--- src/rtl/uart_cmd_ctrl.sv ---
`default_nettype none
// ============================================================================
// Module      : uart_cmd_ctrl
// Description : Command sequencer behind the TDC UART receiver.
//               - Free-running divider producing the 16x oversample enable
//                 tick (rx_enable_o) that paces the receiver.
//               - Collects received bytes into fixed-length frames
//                 (SYNC, CMD, DATA[, CSUM]), validates them, and either
//                 writes a configuration register or issues a measurement
//                 start/stop strobe.
//               - Malformed or stalled frames are discarded, signalled on
//                 frame_err_o and counted (saturating) in err_count_o.
//
// Build option: UART_CMD_CSUM_EN
//               defined   : 4-byte frames, CSUM = CMD ^ DATA is checked.
//               undefined : 3-byte frames, no checksum state.
//
// Parameters  : CLK_DIV   system clocks per oversample tick (>= 2)
//               TIMEOUT   oversample ticks allowed between frame bytes
//                         (16-bit, >= 1)
//               SYNC_BYTE frame start marker
//
// Ports       : clk_i          in   1  system clock, rising edge
//               rst_ni         in   1  asynchronous active-low reset
//               rx_enable_o    out  1  one-cycle oversample tick
//               rx_byte_i      in   8  received byte
//               rx_byte_rdy_i  in   1  one-cycle byte-valid pulse
//               cfg_addr_o     out  7  configuration register address
//               cfg_data_o     out  8  configuration write data
//               cfg_we_o       out  1  one-cycle configuration write strobe
//               meas_start_o   out  1  one-cycle measurement start strobe
//               meas_stop_o    out  1  one-cycle measurement stop strobe
//               busy_o         out  1  frame in progress (state != IDLE)
//               frame_err_o    out  1  one-cycle pulse per discarded frame
//               err_count_o    out  8  saturating discarded-frame count
//
// Revision    : 1.0  initial release
// ============================================================================
module uart_cmd_ctrl #(
    parameter int unsigned CLK_DIV   = 27,
    parameter int unsigned TIMEOUT   = 4096,
    parameter logic [7:0]  SYNC_BYTE = 8'hA5
) (
    input  logic       clk_i,
    input  logic       rst_ni,
    output logic       rx_enable_o,
    input  logic [7:0] rx_byte_i,
    input  logic       rx_byte_rdy_i,
    output logic [6:0] cfg_addr_o,
    output logic [7:0] cfg_data_o,
    output logic       cfg_we_o,
    output logic       meas_start_o,
    output logic       meas_stop_o,
    output logic       busy_o,
    output logic       frame_err_o,
    output logic [7:0] err_count_o
);

    // ------------------------------------------------------------------------
    // Constants
    // ------------------------------------------------------------------------
    localparam int unsigned   DIV_W    = (CLK_DIV > 2) ? $clog2(CLK_DIV) : 1;
    localparam logic [DIV_W-1:0] C_DIV_LAST = DIV_W'(CLK_DIV - 1);
    // The timeout fires on the tick that would bring the count to TIMEOUT,
    // so the comparison is against TIMEOUT-1 before incrementing.
    localparam logic [15:0]   C_TO_LAST  = 16'(TIMEOUT - 1);
    localparam logic [7:0]    C_ACT_START = 8'h80;
    localparam logic [7:0]    C_ACT_STOP  = 8'h81;

    // ------------------------------------------------------------------------
    // State encoding
    // ------------------------------------------------------------------------
    typedef enum logic [2:0] {
        S_IDLE     = 3'd0,
        S_GET_CMD  = 3'd1,
        S_GET_DATA = 3'd2,
`ifdef UART_CMD_CSUM_EN
        S_GET_CSUM = 3'd3,
`endif
        S_EXEC     = 3'd4
    } state_e;

    // ------------------------------------------------------------------------
    // Declarations
    // ------------------------------------------------------------------------
    logic [DIV_W-1:0] div_q;
    logic             w_tick;

    state_e           state_q, state_d;
    logic [15:0]      to_q, to_d;
    logic [7:0]       cmd_q, cmd_d;
    logic [7:0]       data_q, data_d;

    logic             w_collecting;
    logic             w_err;
    logic             w_we;
    logic             w_start;
    logic             w_stop;

    logic [6:0]       cfg_addr_q;
    logic [7:0]       cfg_data_q;
    logic             cfg_we_q;
    logic             meas_start_q;
    logic             meas_stop_q;
    logic             frame_err_q;
    logic [7:0]       err_count_q;

    // ------------------------------------------------------------------------
    // Oversample tick divider: counts 0..CLK_DIV-1 and wraps.
    // ------------------------------------------------------------------------
    assign w_tick = (div_q == C_DIV_LAST);

    always_ff @(posedge clk_i or negedge rst_ni) begin
        if (!rst_ni) begin
            div_q <= '0;
        end else if (w_tick) begin
            div_q <= '0;
        end else begin
            div_q <= div_q + DIV_W'(1);
        end
    end

    // ------------------------------------------------------------------------
    // Frame FSM: state register
    // ------------------------------------------------------------------------
    always_ff @(posedge clk_i or negedge rst_ni) begin
        if (!rst_ni) begin
            state_q <= S_IDLE;
            to_q    <= '0;
            cmd_q   <= '0;
            data_q  <= '0;
        end else begin
            state_q <= state_d;
            to_q    <= to_d;
            cmd_q   <= cmd_d;
            data_q  <= data_d;
        end
    end

    // ------------------------------------------------------------------------
    // Frame FSM: next state and decoded actions
    // ------------------------------------------------------------------------
    always_comb begin
        state_d      = state_q;
        to_d         = to_q;
        cmd_d        = cmd_q;
        data_d       = data_q;
        w_collecting = 1'b0;
        w_err        = 1'b0;
        w_we         = 1'b0;
        w_start      = 1'b0;
        w_stop       = 1'b0;

        case (state_q)
            S_IDLE: begin
                // Non-sync bytes are dropped without raising an error.
                if (rx_byte_rdy_i && (rx_byte_i == SYNC_BYTE)) begin
                    state_d = S_GET_CMD;
                    to_d    = '0;
                end
            end

            S_GET_CMD: begin
                w_collecting = 1'b1;
                if (rx_byte_rdy_i) begin
                    cmd_d   = rx_byte_i;
                    to_d    = '0;
                    state_d = S_GET_DATA;
                end
            end

            S_GET_DATA: begin
                w_collecting = 1'b1;
                if (rx_byte_rdy_i) begin
                    data_d  = rx_byte_i;
                    to_d    = '0;
`ifdef UART_CMD_CSUM_EN
                    state_d = S_GET_CSUM;
`else
                    state_d = S_EXEC;
`endif
                end
            end

`ifdef UART_CMD_CSUM_EN
            S_GET_CSUM: begin
                w_collecting = 1'b1;
                if (rx_byte_rdy_i) begin
                    to_d = '0;
                    if (rx_byte_i == (cmd_q ^ data_q)) begin
                        state_d = S_EXEC;
                    end else begin
                        w_err   = 1'b1;
                        state_d = S_IDLE;
                    end
                end
            end
`endif

            S_EXEC: begin
                // Single-cycle state; a byte arriving here is ignored.
                state_d = S_IDLE;
                to_d    = '0;
                if (!cmd_q[7]) begin
                    w_we = 1'b1;
                end else if (cmd_q == C_ACT_START) begin
                    w_start = 1'b1;
                end else if (cmd_q == C_ACT_STOP) begin
                    w_stop = 1'b1;
                end else begin
                    w_err = 1'b1;
                end
            end

            default: begin
                state_d = S_IDLE;
                to_d    = '0;
            end
        endcase

        // Inter-byte timeout. A byte in the same cycle as the expiring tick
        // takes precedence (handled above, which also clears the counter).
        if (w_collecting && !rx_byte_rdy_i && w_tick) begin
            if (to_q == C_TO_LAST) begin
                w_err   = 1'b1;
                state_d = S_IDLE;
                to_d    = '0;
            end else begin
                to_d = to_q + 16'd1;
            end
        end
    end

    // ------------------------------------------------------------------------
    // Registered strobes, configuration outputs and error counter
    // ------------------------------------------------------------------------
    always_ff @(posedge clk_i or negedge rst_ni) begin
        if (!rst_ni) begin
            cfg_addr_q   <= '0;
            cfg_data_q   <= '0;
            cfg_we_q     <= 1'b0;
            meas_start_q <= 1'b0;
            meas_stop_q  <= 1'b0;
            frame_err_q  <= 1'b0;
            err_count_q  <= '0;
        end else begin
            cfg_we_q     <= w_we;
            meas_start_q <= w_start;
            meas_stop_q  <= w_stop;
            frame_err_q  <= w_err;
            // Address/data hold their value until the next register write.
            if (w_we) begin
                cfg_addr_q <= cmd_q[6:0];
                cfg_data_q <= data_q;
            end
            if (w_err && (err_count_q != 8'hFF)) begin
                err_count_q <= err_count_q + 8'd1;
            end
        end
    end

    // ------------------------------------------------------------------------
    // Outputs
    // ------------------------------------------------------------------------
    assign rx_enable_o  = w_tick;
    assign busy_o       = (state_q != S_IDLE);
    assign cfg_addr_o   = cfg_addr_q;
    assign cfg_data_o   = cfg_data_q;
    assign cfg_we_o     = cfg_we_q;
    assign meas_start_o = meas_start_q;
    assign meas_stop_o  = meas_stop_q;
    assign frame_err_o  = frame_err_q;
    assign err_count_o  = err_count_q;

endmodule
`default_nettype wire

--- config.mk ---
export PLATFORM = asap7
export DESIGN_NAME = uart_cmd_ctrl
export DESIGN_NICKNAME = d
export VERILOG_FILES = /design/src/rtl/uart_cmd_ctrl.sv
export SDC_FILE = /design/constraint.sdc
export NUM_CORES = 1
export LEC_CHECK = 0
export ABC_AREA = 1
export BUFFER_PORTS_ARGS = -buffer_cell BUFx3_ASAP7_75t_R
export CELL_PAD_IN_SITES_DETAIL_PLACEMENT = 0
export CELL_PAD_IN_SITES_GLOBAL_PLACEMENT = 2
export CORE_MARGIN = 1.2
export CORE_UTILIZATION = 35
export CORNER = BC
export DETAILED_ROUTE_END_ITERATION = 12
export PLACE_DENSITY_LB_ADDON = 0.1
export SKIP_LAST_GASP = 1
export SLEW_MARGIN = 15
export SYNTH_ARGS = -nofsm -noshare
export SYNTH_HDL_FRONTEND = slang
export SYNTH_SLANG_ARGS = --single-unit
--- constraint.sdc ---
# times in ps, capacitances in fF
create_clock -name clk_i -period 300 [get_ports clk_i]
set_clock_uncertainty 20 [all_clocks]
set_input_delay 45 -clock clk_i [delete_from_list [all_inputs] [get_ports clk_i]]
set_output_delay 45 -clock clk_i [all_outputs]
set_load 1 [all_outputs]
* Yosys cells after proc, flatten, opt, wreduce, memory -nomap -nowiden
Cells that the tools add are included.
** Word-level totals
- Register bits :: 67
- Input port bits :: 11
- Output and inout port bits :: 29
- Logic and storage cells :: 65
** Cells by class
- Add/subtract/negate cells :: 3
- Equality and inequality tests :: 11
- Multiplexer cells :: 28
- Reduce and logical (&&, ||, !) cells :: 11
** Operators by type and width (count)
- $mux 16 :: 4
- $pmux 16 s2 :: 1
- $eq 8x8->1 const B :: 3
- $add 16x1->16 const B :: 1
- $eq 16x12->1 const B :: 1
- $mux 1 :: 16
- $mux 3 :: 5
- $pmux 3 s3 :: 1
- $add 8x1->8 const B :: 1
- $ne 8x8->1 const B :: 1
- $reduce_and 2->1 :: 3
- $add 5x1->5 const B :: 1
- $eq 5x5->1 const B :: 1
- $mux 5 :: 1
- $logic_and 1x1->1 :: 4
- $eq 3x1->1 const B :: 1
- $eq 3x2->1 const B :: 1
- $eq 3x3->1 const B :: 1
- $logic_not 3->1 :: 1
- $ne 3x1->1 const B :: 1
- $ne 3x3->1 const B :: 1
- $reduce_bool 3->1 :: 1
- $reduce_or 2->1 :: 1
- $logic_not 1->1 :: 1

* Depth between registers and ports, before layout
Gate-level depths: netlist of the first run.
- Depth in word-level cells :: 8
- Depth in mapped cells :: 8
- Depth with buffers taken out :: 8

* Least setup slack after synthesis of the first run
No wires, ideal clock.
- Kind :: register -> register
- Start point :: register to_q[0]
- End point :: register err_count_q[0], in the netlist err_count_o[0]
- Library setup time :: 15.0 ps
- Arrival :: 190.6 ps
- Required time :: 265.0 ps
- Path slack :: 74.4 ps
- Cell stages (with the launch flop) :: 9
- Path buffers :: 0
- Period minus slack after synthesis :: 225.6 ps
- Path through :: DFFASRHQNx1 -> NOR2x2 -> NAND2x2 -> NOR2x2 -> NAND2x2 -> NOR2x2 -> AOI21x1 -> OAI21x1 -> NAND2x2
** Between the ends
- Cells in the longest elaborated chain, start to end :: 4
** Ends and longest elaborated chain
- from (decl) :: RTL line 90 : logic [15:0] to_q, to_d;
- from (signal assigned) :: RTL line 134 : to_q <= to_d;
- $eq 16x12->1 :: RTL line 224 : if (to_q == C_TO_LAST) begin
- $mux 1 :: RTL line 224
- $mux 1 :: RTL line 223 : if (w_collecting && !rx_byte_rdy_i && w_tick) begin
- $logic_and 1x1->1 :: RTL line 256 : if (w_err && (err_count_q != 8'hFF)) begin
- to (signal assigned) :: RTL line 257 : err_count_q <= err_count_q + 8'd1;
- to (decl) :: RTL line 106 : logic [7:0] err_count_q;
No other way between the ends.
A chain may end at the register's enable or synchronous reset.

* Final worst setup path of the first run
- Start point :: register to_q[0]
- End point :: register err_count_q[1], in the netlist err_count_o[1]
Same word-level chain as after synthesis.

==> results of run 1 <==
## final cells by class
class                      count  share of cell area [%]
tap                           90                    4.07
sequential                    67                    39.4
clock inverter                 2                   0.272
timing repair buffer          51                    6.70
multi-input combinational    225                    37.7
inverter                      64                    4.55
tie                           67                    4.55
clock buffer                  14                    2.74
## worst max path at each step
stage             from              to  slack [ps]  depth (start not counted)
3_3_place_gp   to_q[0]  err_count_o[2]          61                          8
4_1_cts        to_q[0]  err_count_o[5]          57                          8
2_1_floorplan  to_q[0]  err_count_o[0]          74                          8
6_report       to_q[0]  err_count_o[1]          57                          8
5_1_grt        to_q[0]  err_count_o[6]          48                          8
3_5_place_dp   to_q[0]  err_count_o[2]          59                          8
## logic make-up (layout without fill, tap and decap cells)
logic type      count (synthesis)  after routing  share of synthesized area (%)
compound gates                 80             80                           15.7
xor+xnor                       18             18                           5.41
buf+inv                        73            131                           6.88
flops                          67             67                           47.6
other cells                     1             67                         0.0819
simple gates                  127            127                           24.4
## critical path: stages (launching register included)
cell	delay (ps)
DFFASRHQNx1_ASAP7_75t_R	59
NOR2x2_ASAP7_75t_R	18
NAND2x2_ASAP7_75t_R	17
NOR2x2_ASAP7_75t_R	20
NAND2x2_ASAP7_75t_R	15
NOR2x2_ASAP7_75t_R	14
AOI21x1_ASAP7_75t_R	34
OAI21x1_ASAP7_75t_R	16
NAND2x2_ASAP7_75t_R	12
## flip-flops by register name, summed over array words and instances, names as in the netlist, 3 cells and up
name	count
cfg_addr_o	7
cfg_data_o	8
cmd_q	8
data_q	8
div_q	5
err_count_o	8
state_q	3
to_q	16
## repair_timing
action                                  in CTS  in global routing
hold buffers                                 8                  2
hold endpoints to repair                    13                  2
endpoints found under the setup margin       0                  0
## layout by cell type (no fill, tap or decap), types with 12 or more instances in the layout
master	count
AND3x1_ASAP7_75t_R	18
AO21x1_ASAP7_75t_R	31
BUFx2_ASAP7_75t_R	12
BUFx3_ASAP7_75t_R	41
DFFASRHQNx1_ASAP7_75t_R	67
INVx1_ASAP7_75t_R	58
NAND2x1_ASAP7_75t_R	23
NOR2x1_ASAP7_75t_R	43
OAI21x1_ASAP7_75t_R	41
TIEHIx1_ASAP7_75t_R	67
XOR2x2_ASAP7_75t_R	17
## stage by stage
step / instance area [um^2] / power [mW]
after floorplan: 56.3 / 0.341
after global placement: 61.7 / 0.373
after detailed placement: 61.7 / 0.374
after CTS: 64.3 / 0.652
after global routing: 64.4 / 0.669
final: 64.4 / 0.644
## layer usage
layer  GRT usage, %  wire [um]  share of wire (%)
M6                0          0                  0
M2             12.6        392                 43
M5             2.47         38                4.2
M3             10.7        427                 47
M4             1.72         43                4.8
M7                0          0                  0
## power breakdown
part           total (mW)  internal [mW]  switching (mW)  leakage [nW]
registers           0.279          0.260          0.0192          7.29
clock network       0.275          0.151           0.124          1.59
logic              0.0904         0.0456          0.0447          23.4
==> metrics.log, run 1 <==
[metrics] floorplan row count: 45
[metrics] library cell occupying the most area in the post-synthesis netlist: DFFASRHQNx1_ASAP7_75t_R
[metrics] post-detailed-routing wire length: around 900 um
[metrics] clock tree from TritonCTS: done
[metrics] Max Cap Violations: 0
[metrics] Chip Width: approximately 15 um
[metrics] CTS H-tree lvls: 3
[metrics] Routed Antenna Nets: 0
[metrics] proportion of synthesized flip-flops having asynchronous set or reset: between 90% and 100%
[metrics] total power divided by cell area: roughly 10,000 mW/mm^2
[metrics] most frequently used cell type in the post-synthesis netlist: DFFASRHQNx1_ASAP7_75t_R
[metrics] placement-stage worst setup slack: 59.4 ps
[metrics] Die H: around 15 um
[metrics] FMAX: about 4000 MHz
[metrics] number of global-route vias before repair: about 3,200
[metrics] worst supply voltage drop on vdd: between 2 and 3 mV
[metrics] fill cell instance count of the final layout: about 800
[metrics] number of endpoints failing setup at the final stage: 0
[metrics] pin count of the biggest net entering global routing: 68
[metrics] hold slack: 3.63 ps
[metrics] leftover overflow at the end of global routing: 0
[metrics] Initial DRC Count: 60
[metrics] source of the worst hold timing path: rx_byte_i[6]
[metrics] final hold violation count: 0
[metrics] Min-Delay Endpoint: data_q[6]
[metrics] share of final-layout standard cells stronger than drive strength 1: 25.1%
[metrics] DR pass1 iterations: 3
[metrics] antenna cell count: 0
[metrics] layout-stage area growth over the synthesis result: 20.6%
[metrics] number of instances in the placed design: approximately 550
[metrics] number of unique standard cell types used by synthesis: 29
[metrics] Setup Buffers After CTS: 0
[metrics] endpoint arrival time on the critical path: around 260 ps
[metrics] worst-path maximum fanout: 8
[metrics] Final Instance Count excl. Fillers: 580
[metrics] type of the worst setup path: register to register
[metrics] GPL Wtd Cong: roughly 0.52
[metrics] number of warnings issued by yosys: 1
[metrics] starting utilization of the core area: 35.8%
[metrics] Clock Tree Buf Depth: 2
[metrics] FF+latch count, synth: 67
[metrics] leakage power total: ~32 nW
[metrics] IO Port Bufs: 39
[metrics] fin crit period: between 200 and 250 ps
[metrics] source-to-sink clock delay at the later pin of the worst-skew pair: 47 ps
[metrics] prevailing post-synth register cell: DFFASRHQNx1_ASAP7_75t_R
[metrics] clock-pin slew on the worst setup and hold paths: about 16 ps
[metrics] FF-to-FF setup slack: 57 ps
[metrics] vias per std cell: approximately 5.7
[metrics] area of combinational cells with multiple inputs: 24.3 um^2
[metrics] RSZ-0062 raised after global routing: no
[metrics] CP endpoint kind: register
[metrics] estimated wirelength of the detail-placed design: ~650 um
[metrics] critical path data required time: 314 ps
[metrics] cell depth of the worst hold path: 3
[metrics] worst reg2reg path startpoint: to_q[0]
[metrics] post-detailed-route wirelength per cell: ~1.6 um
[metrics] Avg Cell Area, Syn: between 0.1 and 0.15 um^2
[metrics] Mapped Cells: about 370
[metrics] number of cells traversed by the worst register-to-register path: 8
[metrics] outcome: finished, final reports clean
[metrics] capture instance of the worst register-to-register path: err_count_o[1]
[metrics] Core Area: between 100 and 150 um^2
[metrics] wire length of the first global-routing pass: about 1.5 mm
[metrics] element type at the critical path start: register
[metrics] floorplan die area: between 200 and 250 um^2
[metrics] final worst path period share: between 80% and 90%
[metrics] Clock Root Buffer: BUFx4_ASAP7_75t_R
[metrics] total clock buffers created by CTS: 9
[metrics] post_cts resized: 0
[metrics] area of all sequential standard cells: 25.4 um^2
[metrics] share of the core filled with cells in the final layout: 43.3%
[metrics] most area-consuming cells after synthesis: DFFASRHQNx1_ASAP7_75t_R, OAI21x1_ASAP7_75t_R, NOR2x1_ASAP7_75t_R
[metrics] remaining max-slew budget at the tightest pin: 52.0%
[metrics] top-level port count: 40
[metrics] via total after detailed routing: roughly 3,300
[metrics] fraction of synthesized cell area taken by the top area cell type: between 40% and 50%
[metrics] Post-synth top cells: DFFASRHQNx1_ASAP7_75t_R, INVx1_ASAP7_75t_R, NOR2x1_ASAP7_75t_R
[metrics] worst hold path class: input port to register
[metrics] number of DRC violations after detailed routing: 0
[metrics] transition time of the tightest slew-check pin: 154 ps
[metrics] Max Slew Vio Count: 0
[metrics] final total negative setup slack: 0 ps
[metrics] Cell Area, Synth: between 50 and 60 um^2
[metrics] Final #Nets: between 400 and 500
[metrics] sinks on the clock net: 67
[metrics] proportion of synthesized chip area in sequential cells: 47.6%
[metrics] total routing usage reported by global routing: ~5.6%
[metrics] crit path setup slack, layout: approximately 57 ps
Power figures use the tool's default switching activity.
==> run 2, diff against run 1 <==
==> constraint.sdc (replaced) <==
# times in ps, capacitances in fF
create_clock -name clk_i -period 240 [get_ports clk_i]
set_clock_uncertainty 20 [all_clocks]
set_input_delay 36 -clock clk_i [delete_from_list [all_inputs] [get_ports clk_i]]
set_output_delay 36 -clock clk_i [all_outputs]
set_load 1 [all_outputs]
==> run 2 against run 1 <==
Wire length up 5.5%. Sequential power rose by 24%. Cell area rose by 3.0%. Critical path depth up 1. Maximum frequency increased by 7.8%. Final cell count up 4.1%. Register-to-register slack lost 43 ps. Clock power is 13% higher. Worst hold slack better by 0.48 ps. Largest power group unchanged.
==> metrics.log, run 2 (synthesis gave the netlist of run 1 again) <==
[metrics] via total after detailed routing: 3,450 (+3.9%)
[metrics] FF-to-FF setup slack: 14 ps (-43 ps)
[metrics] outcome: finished, final reports clean
[metrics] termination of the worst setup path: to_q[4]
[metrics] crit path cell chain: NOR2x2 > NAND2x2 > NOR2x2 > NAND2x2 > NOR2x2 > NOR2x2 > BUFx6f > NAND2x1 > OAI21x1
[metrics] antenna cell count: 0 (unchanged)
[metrics] sinks on the clock net: 67 (unchanged)
[metrics] worst reg2reg path startpoint: to_q[1]
[metrics] Clock Root Buffer: BUFx4_ASAP7_75t_R
[metrics] vias per std cell: 5.71 (-0.27%)
[metrics] crit path launch: to_q[1]
[metrics] total power divided by cell area: 11,800 mW/mm^2 (+18%)
[metrics] final worst path period share: 94.0% (+13 points)
[metrics] Worst path slowest cell: DFFASRHQNx1_ASAP7_75t_R
[metrics] cell class contributing the biggest share of worst-path delay: simple AND/OR/NAND/NOR gates
[metrics] share of final-layout standard cells stronger than drive strength 1: 28.6% (+3.5 points)
[metrics] floorplan row count: 45 (unchanged)
[metrics] final hold violation count: 0 (unchanged)
[metrics] share of power burned in the clock network: 39.8% (-2.9 points)
[metrics] number of global-route vias before repair: 3,383 (+4.3%)
[metrics] worst-path maximum fanout: 6 (-2)
[metrics] element type at the critical path start: register
[metrics] number of cells traversed by the worst register-to-register path: 9 (+1)
[metrics] Chip Width: 14.8 um (unchanged)
[metrics] leading cell types in the layout, fill and taps excluded: DFFASRHQNx1_ASAP7_75t_R, TIEHIx1_ASAP7_75t_R, INVx1_ASAP7_75t_R, BUFx3_ASAP7_75t_R, NOR2x1_ASAP7_75t_R
[metrics] top-level port count: 40 (unchanged)
[metrics] total clock buffers created by CTS: 9 (unchanged)
[metrics] FMAX: 4430 MHz (+7.8%)
[metrics] number of endpoints failing setup at the final stage: 0 (unchanged)
[metrics] Core Area: 149 um^2 (unchanged)
[metrics] Max Cap Violations: 0 (unchanged)
[metrics] sequential group share of total power: 44.0% (+0.7 points)
[metrics] IO Port Bufs: 39 (unchanged)
[metrics] final total negative setup slack: 0 ps (unchanged)
[metrics] leftover overflow at the end of global routing: 0 (unchanged)
[metrics] CP endpoint kind: register
[metrics] Max Slew Vio Count: 0 (unchanged)
[metrics] Clock Tree Buf Depth: 2 (unchanged)
[metrics] RSZ-0062 raised after global routing: no
[metrics] layout-stage area growth over the synthesis result: 24.3%
[metrics] proportion of total power due to net switching: 29.1% (-0.081 points)
[metrics] post_cts resized: 0 (unchanged)
[metrics] Die H: 14.8 um (unchanged)
[metrics] most flop-heavy register: to_q
[metrics] cell type with the highest occurrence count on the critical path: NOR2x2_ASAP7_75t_R
[metrics] Switching Power: 228 uW (+21%)
[metrics] endpoint arrival time on the critical path: 238 ps (-19 ps)
[metrics] GPL Wtd Cong: 0.517 (-0.83%)
[metrics] number of DRC violations after detailed routing: 0 (unchanged)
[metrics] transition time of the tightest slew-check pin: 139 ps (-14.4 ps)
[metrics] Routed Antenna Nets: 0 (unchanged)
[metrics] post-detailed-route wirelength per cell: 1.58 um (+1.3%)
[metrics] capture instance of the worst register-to-register path: to_q[4]
[metrics] source-to-sink clock delay at the later pin of the worst-skew pair: 47 ps (about the same)
[metrics] total routing usage reported by global routing: 5.83% (+0.23 points)
[metrics] Final #Nets: 521 (+5.0%)
[metrics] critical path data required time: 253 ps (-61 ps)
[metrics] starting utilization of the core area: 35.8% (unchanged)
[metrics] type of the worst setup path: register to register
[metrics] number of flip-flops in the largest register: 16 (unchanged)
[metrics] DR pass1 iterations: 3 (unchanged)
[metrics] critical path's largest stage delay: 54 ps (-5 ps)
[metrics] clock tree from TritonCTS: done
[metrics] post-detailed-routing wire length: 953 um (+5.5%)
[metrics] leakage power total: 34.5 nW (+6.8%)
[metrics] clock-pin slew on the worst setup and hold paths: 15 ps (about the same)
[metrics] floorplan die area: 218 um^2 (unchanged)
[metrics] Pwr Total: 784 uW (+22%)
[metrics] Initial DRC Count: 51 (-15%)
[metrics] pin count of the biggest net entering global routing: 40 (-41%)
[metrics] worst supply voltage drop on vdd: 3.23 mV (+12%)
[metrics] fin crit period: 226 ps (-17.5 ps)
[metrics] worst hold path class: input port to register
[metrics] remaining max-slew budget at the tightest pin: 56.5% (+4.5 points)
[metrics] logic depth of the worst setup path including buffers: 9 (+1)
[metrics] wire length of the first global-routing pass: 1.59 mm (+3.5%)
[metrics] share of total power in combinational logic: 16.1% (+2.1 points)
[metrics] cell-internal power: 556 uW (+22%)
[metrics] count of buffering cells on the critical path with inverters included: 1 (+1)
[metrics] CTS H-tree lvls: 3 (unchanged)
[metrics] estimated wirelength of the detail-placed design: 687 um (+5.5%)
## run 2: cell types whose count changed in the layout (fill, tap and decap cells not counted)
| cell | change |
|---|---|
| BUFx12_ASAP7_75t_R | -2 |
| BUFx2_ASAP7_75t_R | +10 |
| INVx5_ASAP7_75t_R | -1 |
| BUFx3_ASAP7_75t_R | +13 |
| BUFx6f_ASAP7_75t_R | +2 |
| BUFx8_ASAP7_75t_R | +2 |
## run 2: worst register-to-register path: cells and delay by family (launching register included)
family	cells	stage delay (ps)
compound gates	1	7
flops	1	54
simple gates	7	112
buf+inv	1	19
## run 2: layer usage
layer  wire length, um  vias up  GRT usage [%]
M2                 413     1924           13.2
M4                  45       39           1.68
M7                   0        -              0
M1                   -     1369              -
M3                 457      118           11.3
M5                  36        0           2.37
M6                   0        0              0
## run 2: worst min-delay path by stage
stage | start | end | slack, ps | cells past startpoint
after CTS | rx_byte_i[7] | cmd_q[7] | 3 | 4
after floorplan | rst_ni | cfg_addr_o[0] | -0.9 | 0
after global routing | rx_byte_i[7] | cmd_q[7] | 2 | 4
after global placement | err_count_o[6] | err_count_o[6] | 18 | 1
after detailed placement | err_count_o[6] | err_count_o[6] | 18 | 1
final | rx_byte_i[7] | cmd_q[7] | 4 | 4
## run 2: repair_timing
item                                    in CTS  in global routing
setup buffers                                0                  6
hold endpoints to repair                    55                  0
endpoints found under the setup margin       0                 13
hold buffers                                20                  0
## run 2: stage by stage
step | hold slack [ps] | setup WS (ps) | instances | instance area (um^2) | util [%]
2_1_floorplan | -0.903 | 14.4 | 432 | 56.3 | -
3_3_place_gp | 18.1 | 8.97 | 563 | 62.5 | 42.0
3_5_place_dp | 18.1 | 5.12 | 563 | 62.5 | 42.0
4_1_cts | 2.72 | 3.13 | 598 | 65.7 | 44.1
5_1_grt | 2.15 | 6.71 | 604 | 66.4 | 44.6
6_report | 4.11 | 14.5 | 604 | 66.4 | 44.6
## run 2: area by class of cell
| class | count | area [um^2] |
|---|---|---|
| clock buffers | 14 | 1.65 |
| clock inverters | 1 | 0.0729 |
| fillers | 779 | 82.6 |
| inverters | 64 | 2.93 |
| multi-input cells | 225 | 24.3 |
| flip-flops and latches | 67 | 25.4 |
| well taps | 90 | 2.62 |
| tie cells | 67 | 2.93 |
| repair buffers | 76 | 6.47 |
## run 2: power groups by stage
stage	Clock [mW]	Combinational, mW	Sequential [mW]
after global placement	0	0.119	0.353
after global routing	0.332	0.134	0.347
after CTS	0.319	0.128	0.346
after floorplan	0	0.0720	0.355
after detailed placement	0	0.120	0.353
final	0.312	0.127	0.345
==> run 3, diff against run 2 <==
==> constraint.sdc (replaced) <==
# times in ps, capacitances in fF
create_clock -name clk_i -period 195 [get_ports clk_i]
set_clock_uncertainty 20 [all_clocks]
set_input_delay 29.25 -clock clk_i [delete_from_list [all_inputs] [get_ports clk_i]]
set_output_delay 29.25 -clock clk_i [all_outputs]
set_load 1 [all_outputs]
==> run 3 against run 2 <==
The run now ends with negative setup slack unresolved. Sequential power grew 22%. Sequential cell count is the same. Wire length increased by 10%. Final cell count up 15%. Combinational power increased by 46%. Core utilization rose by 7.0 points. Total power is 31% higher. Die area stayed put. First-iteration DRC count up 35%. Register-to-register slack got worse by 38 ps. Critical path type is now register to output port. Largest power group is now the clock network.
==> metrics.log, run 3 (synthesis gave the netlist of run 1 again) <==
[metrics] total routing usage reported by global routing: 6.42% (+0.58 points)
[metrics] Initial DRC Count: 69 (+35%)
[metrics] outcome: finished, violations left
[metrics] CP endpoint kind: output port
[metrics] crit path setup slack, layout: -30.5 ps (-45.0 ps)
[metrics] DR pass1 iterations: 2 (-1)
[metrics] critical path data required time: 146 ps (-107 ps)
[metrics] share of the core filled with cells in the final layout: 51.6% (+7.0 points)
[metrics] top-level port count: 40 (unchanged)
[metrics] CTS H-tree lvls: 3 (unchanged)
[metrics] endpoint arrival time on the critical path: 176 ps (-62 ps)
[metrics] worst reg2reg path startpoint: state_q[0]
[metrics] Max Slew Vio Count: 0 (unchanged)
[metrics] leftover overflow at the end of global routing: 0 (unchanged)
[metrics] final total negative setup slack: -488 ps (-488 ps)
[metrics] critical path's largest stage delay: 46 ps (-8 ps)
[metrics] fin crit period: ~230 ps
[metrics] Routed M2 length: 425 um (+2.9%)
[metrics] number of DRC violations after detailed routing: 0 (unchanged)
[metrics] post-detailed-routing wire length: 1.05 mm (+10%)
[metrics] number of endpoints failing setup at the final stage: 27 (+27)
[metrics] worst hold path class: input port to asynchronous set/reset pin
[metrics] type of the worst setup path: register to output port
[metrics] Max Cap Violations: 0 (unchanged)
[metrics] final hold violation count: 0 (unchanged)
[metrics] floorplan die area: 218 um^2 (unchanged)
[metrics] FMAX: 4430 MHz
[metrics] element type at the critical path start: register
[metrics] estimated wirelength of the detail-placed design: 736 um (+7.1%)
[metrics] worst-path maximum fanout: 2 (-4)
[metrics] Die H: 14.8 um (unchanged)
[metrics] vias per std cell: 5.53 (-3.2%)
[metrics] crit path cell chain: NAND2x1 > BUFx3 > BUFx6f > NOR2x2 > INVx2 > BUFx3 > BUFx3
[metrics] starting utilization of the core area: 35.8% (unchanged)
[metrics] GPL Wtd Cong: 0.533 (+3.2%)
[metrics] most frequent standard cell in the layout excluding fill and tap cells: BUFx3_ASAP7_75t_R
[metrics] violated checks: negative setup slack
[metrics] number of flip-flops in the largest register: 16 (unchanged)
[metrics] sum of M4 wire segment lengths after detailed routing: 59 um (+31%)
[metrics] clock tree from TritonCTS: done
[metrics] pin count of the biggest net entering global routing: 30 (-25%)
[metrics] via total after detailed routing: 3,825 (+11%)
[metrics] dpl cell area: 68.4 um^2 (+9.3%)
[metrics] cell type with the highest occurrence count on the critical path: BUFx3_ASAP7_75t_R
[metrics] number of global-route vias before repair: 3,705 (+9.5%)
[metrics] sinks on the clock net: 67 (unchanged)
[metrics] placement-stage worst setup slack: -14.9 ps (-20.1 ps)
[metrics] layout-stage area growth over the synthesis result: 43.9%
[metrics] floorplan row count: 45 (unchanged)
[metrics] Finished Cell Area: 76.8 um^2 (+16%)
[metrics] leakage power total: 48.6 nW (+41%)
[metrics] crit path launch: state_q[2]
[metrics] total power divided by cell area: 13,400 mW/mm^2 (+13%)
[metrics] most flop-heavy register: to_q
[metrics] IO Port Bufs: 39 (unchanged)
[metrics] Clock Root Buffer: BUFx4_ASAP7_75t_R
[metrics] total clock buffers created by CTS: 9 (unchanged)
[metrics] Final #Nets: 608 (+17%)
[metrics] Worst path slowest cell: DFFASRHQNx1_ASAP7_75t_R
[metrics] Routed Antenna Nets: 0 (unchanged)
[metrics] source-to-sink clock delay at the later pin of the worst-skew pair: 48 ps (about the same)
[metrics] antenna cell count: 0 (unchanged)
[metrics] Clock Tree Buf Depth: 2 (unchanged)
[metrics] transition time of the tightest slew-check pin: 61.3 ps (-77.9 ps)
[metrics] count of buffering cells on the critical path with inverters included: 5 (+4)
[metrics] share of final-layout standard cells stronger than drive strength 1: 43.2% (+15 points)
[metrics] post-detailed-route wirelength per cell: 1.51 um (-4.0%)
[metrics] wire length of the first global-routing pass: 1.73 mm (+8.9%)
[metrics] worst supply voltage drop on vdd: 4.91 mV (+52%)
[metrics] leading cell types in the layout, fill and taps excluded: BUFx3_ASAP7_75t_R, DFFASRHQNx1_ASAP7_75t_R, TIEHIx1_ASAP7_75t_R, INVx1_ASAP7_75t_R, OAI21x1_ASAP7_75t_R
[metrics] routed length on M3: 519 um (+14%)
[metrics] RSZ-0062 raised after global routing: yes
[metrics] final worst path period share: 116%
[metrics] Core Area: 149 um^2 (unchanged)
[metrics] clock-pin slew on the worst setup and hold paths: 18 ps (+3 ps)
[metrics] cell class contributing the biggest share of worst-path delay: buffers and inverters
[metrics] remaining max-slew budget at the tightest pin: 80.9% (+24 points)
[metrics] Chip Width: 14.8 um (unchanged)
run 3: worst paths after layout:
check	slack, ps	end	cells after the start
min in group clk_i	10	data_q[6]	5
min reg2reg	18	err_count_o[6]	1
min	6	cmd_q[2]	5
max in group asynchronous	88	to_q[0]	6
max	-30	busy_o	7
max reg2reg	-23	err_count_o[3]	10
run 3: worst register-to-register path: stages (launching register included):
cell	delay (ps)
DFFASRHQNx1_ASAP7_75t_R	46
NAND2x1_ASAP7_75t_R	11
BUFx3_ASAP7_75t_R	16
BUFx3_ASAP7_75t_R	13
BUFx6f_ASAP7_75t_R	11
NOR3x1_ASAP7_75t_R	10
OAI21x1_ASAP7_75t_R	16
OAI21x1_ASAP7_75t_R	16
BUFx6f_ASAP7_75t_R	23
NAND3x2_ASAP7_75t_R	14
NAND2x2_ASAP7_75t_R	8
run 3: cell type report:
cell class	count	area (um^2)
fillers	805	72.1
multi-input cells	225	26.1
flip-flops and latches	67	25.4
repair buffers	162	14.8
inverters	64	3.02
tie cells	67	2.93
well taps	90	2.62
clock buffers	12	1.56
clock inverters	4	0.365
repair inverters	1	0.0875
run 3: layer usage:
metal | part of all wire, % | track usage (%) | vias up
M1 | - | - | 1538
M2 | 41 | 14.3 | 2134
M3 | 50 | 12.5 | 117
M4 | 5.6 | 1.75 | 36
M5 | 4.1 | 2.81 | 0
M6 | 0 | 0 | 0
M7 | 0 | 0 | -
run 3: repair_timing:
action	in CTS	in global routing
endpoints found under the setup margin	27	43
hold endpoints to repair	84	0
cloned	3	1
setup buffers	12	9
hold buffers	29	0
pin swaps	26	21
resized for setup	22	22
run 3: power breakdown:
part | internal, mW | leakage (nW) | switching, mW
clock | 0.215 | 1.57 | 0.207
sequential | 0.399 | 7.29 | 0.0222
combinational | 0.0967 | 39.8 | 0.0891
total | 0.711 | 48.6 | 0.318
run 3: stage by stage:
step           std cells  power [mW]  hold WS, ps
5_1_grt              692        1.07         4.91
6_report             692        1.03         6.33
2_1_floorplan        432       0.525        -7.65
3_3_place_gp         623       0.597         12.7
3_5_place_dp         623       0.598         12.6
4_1_cts              683        1.04         4.50
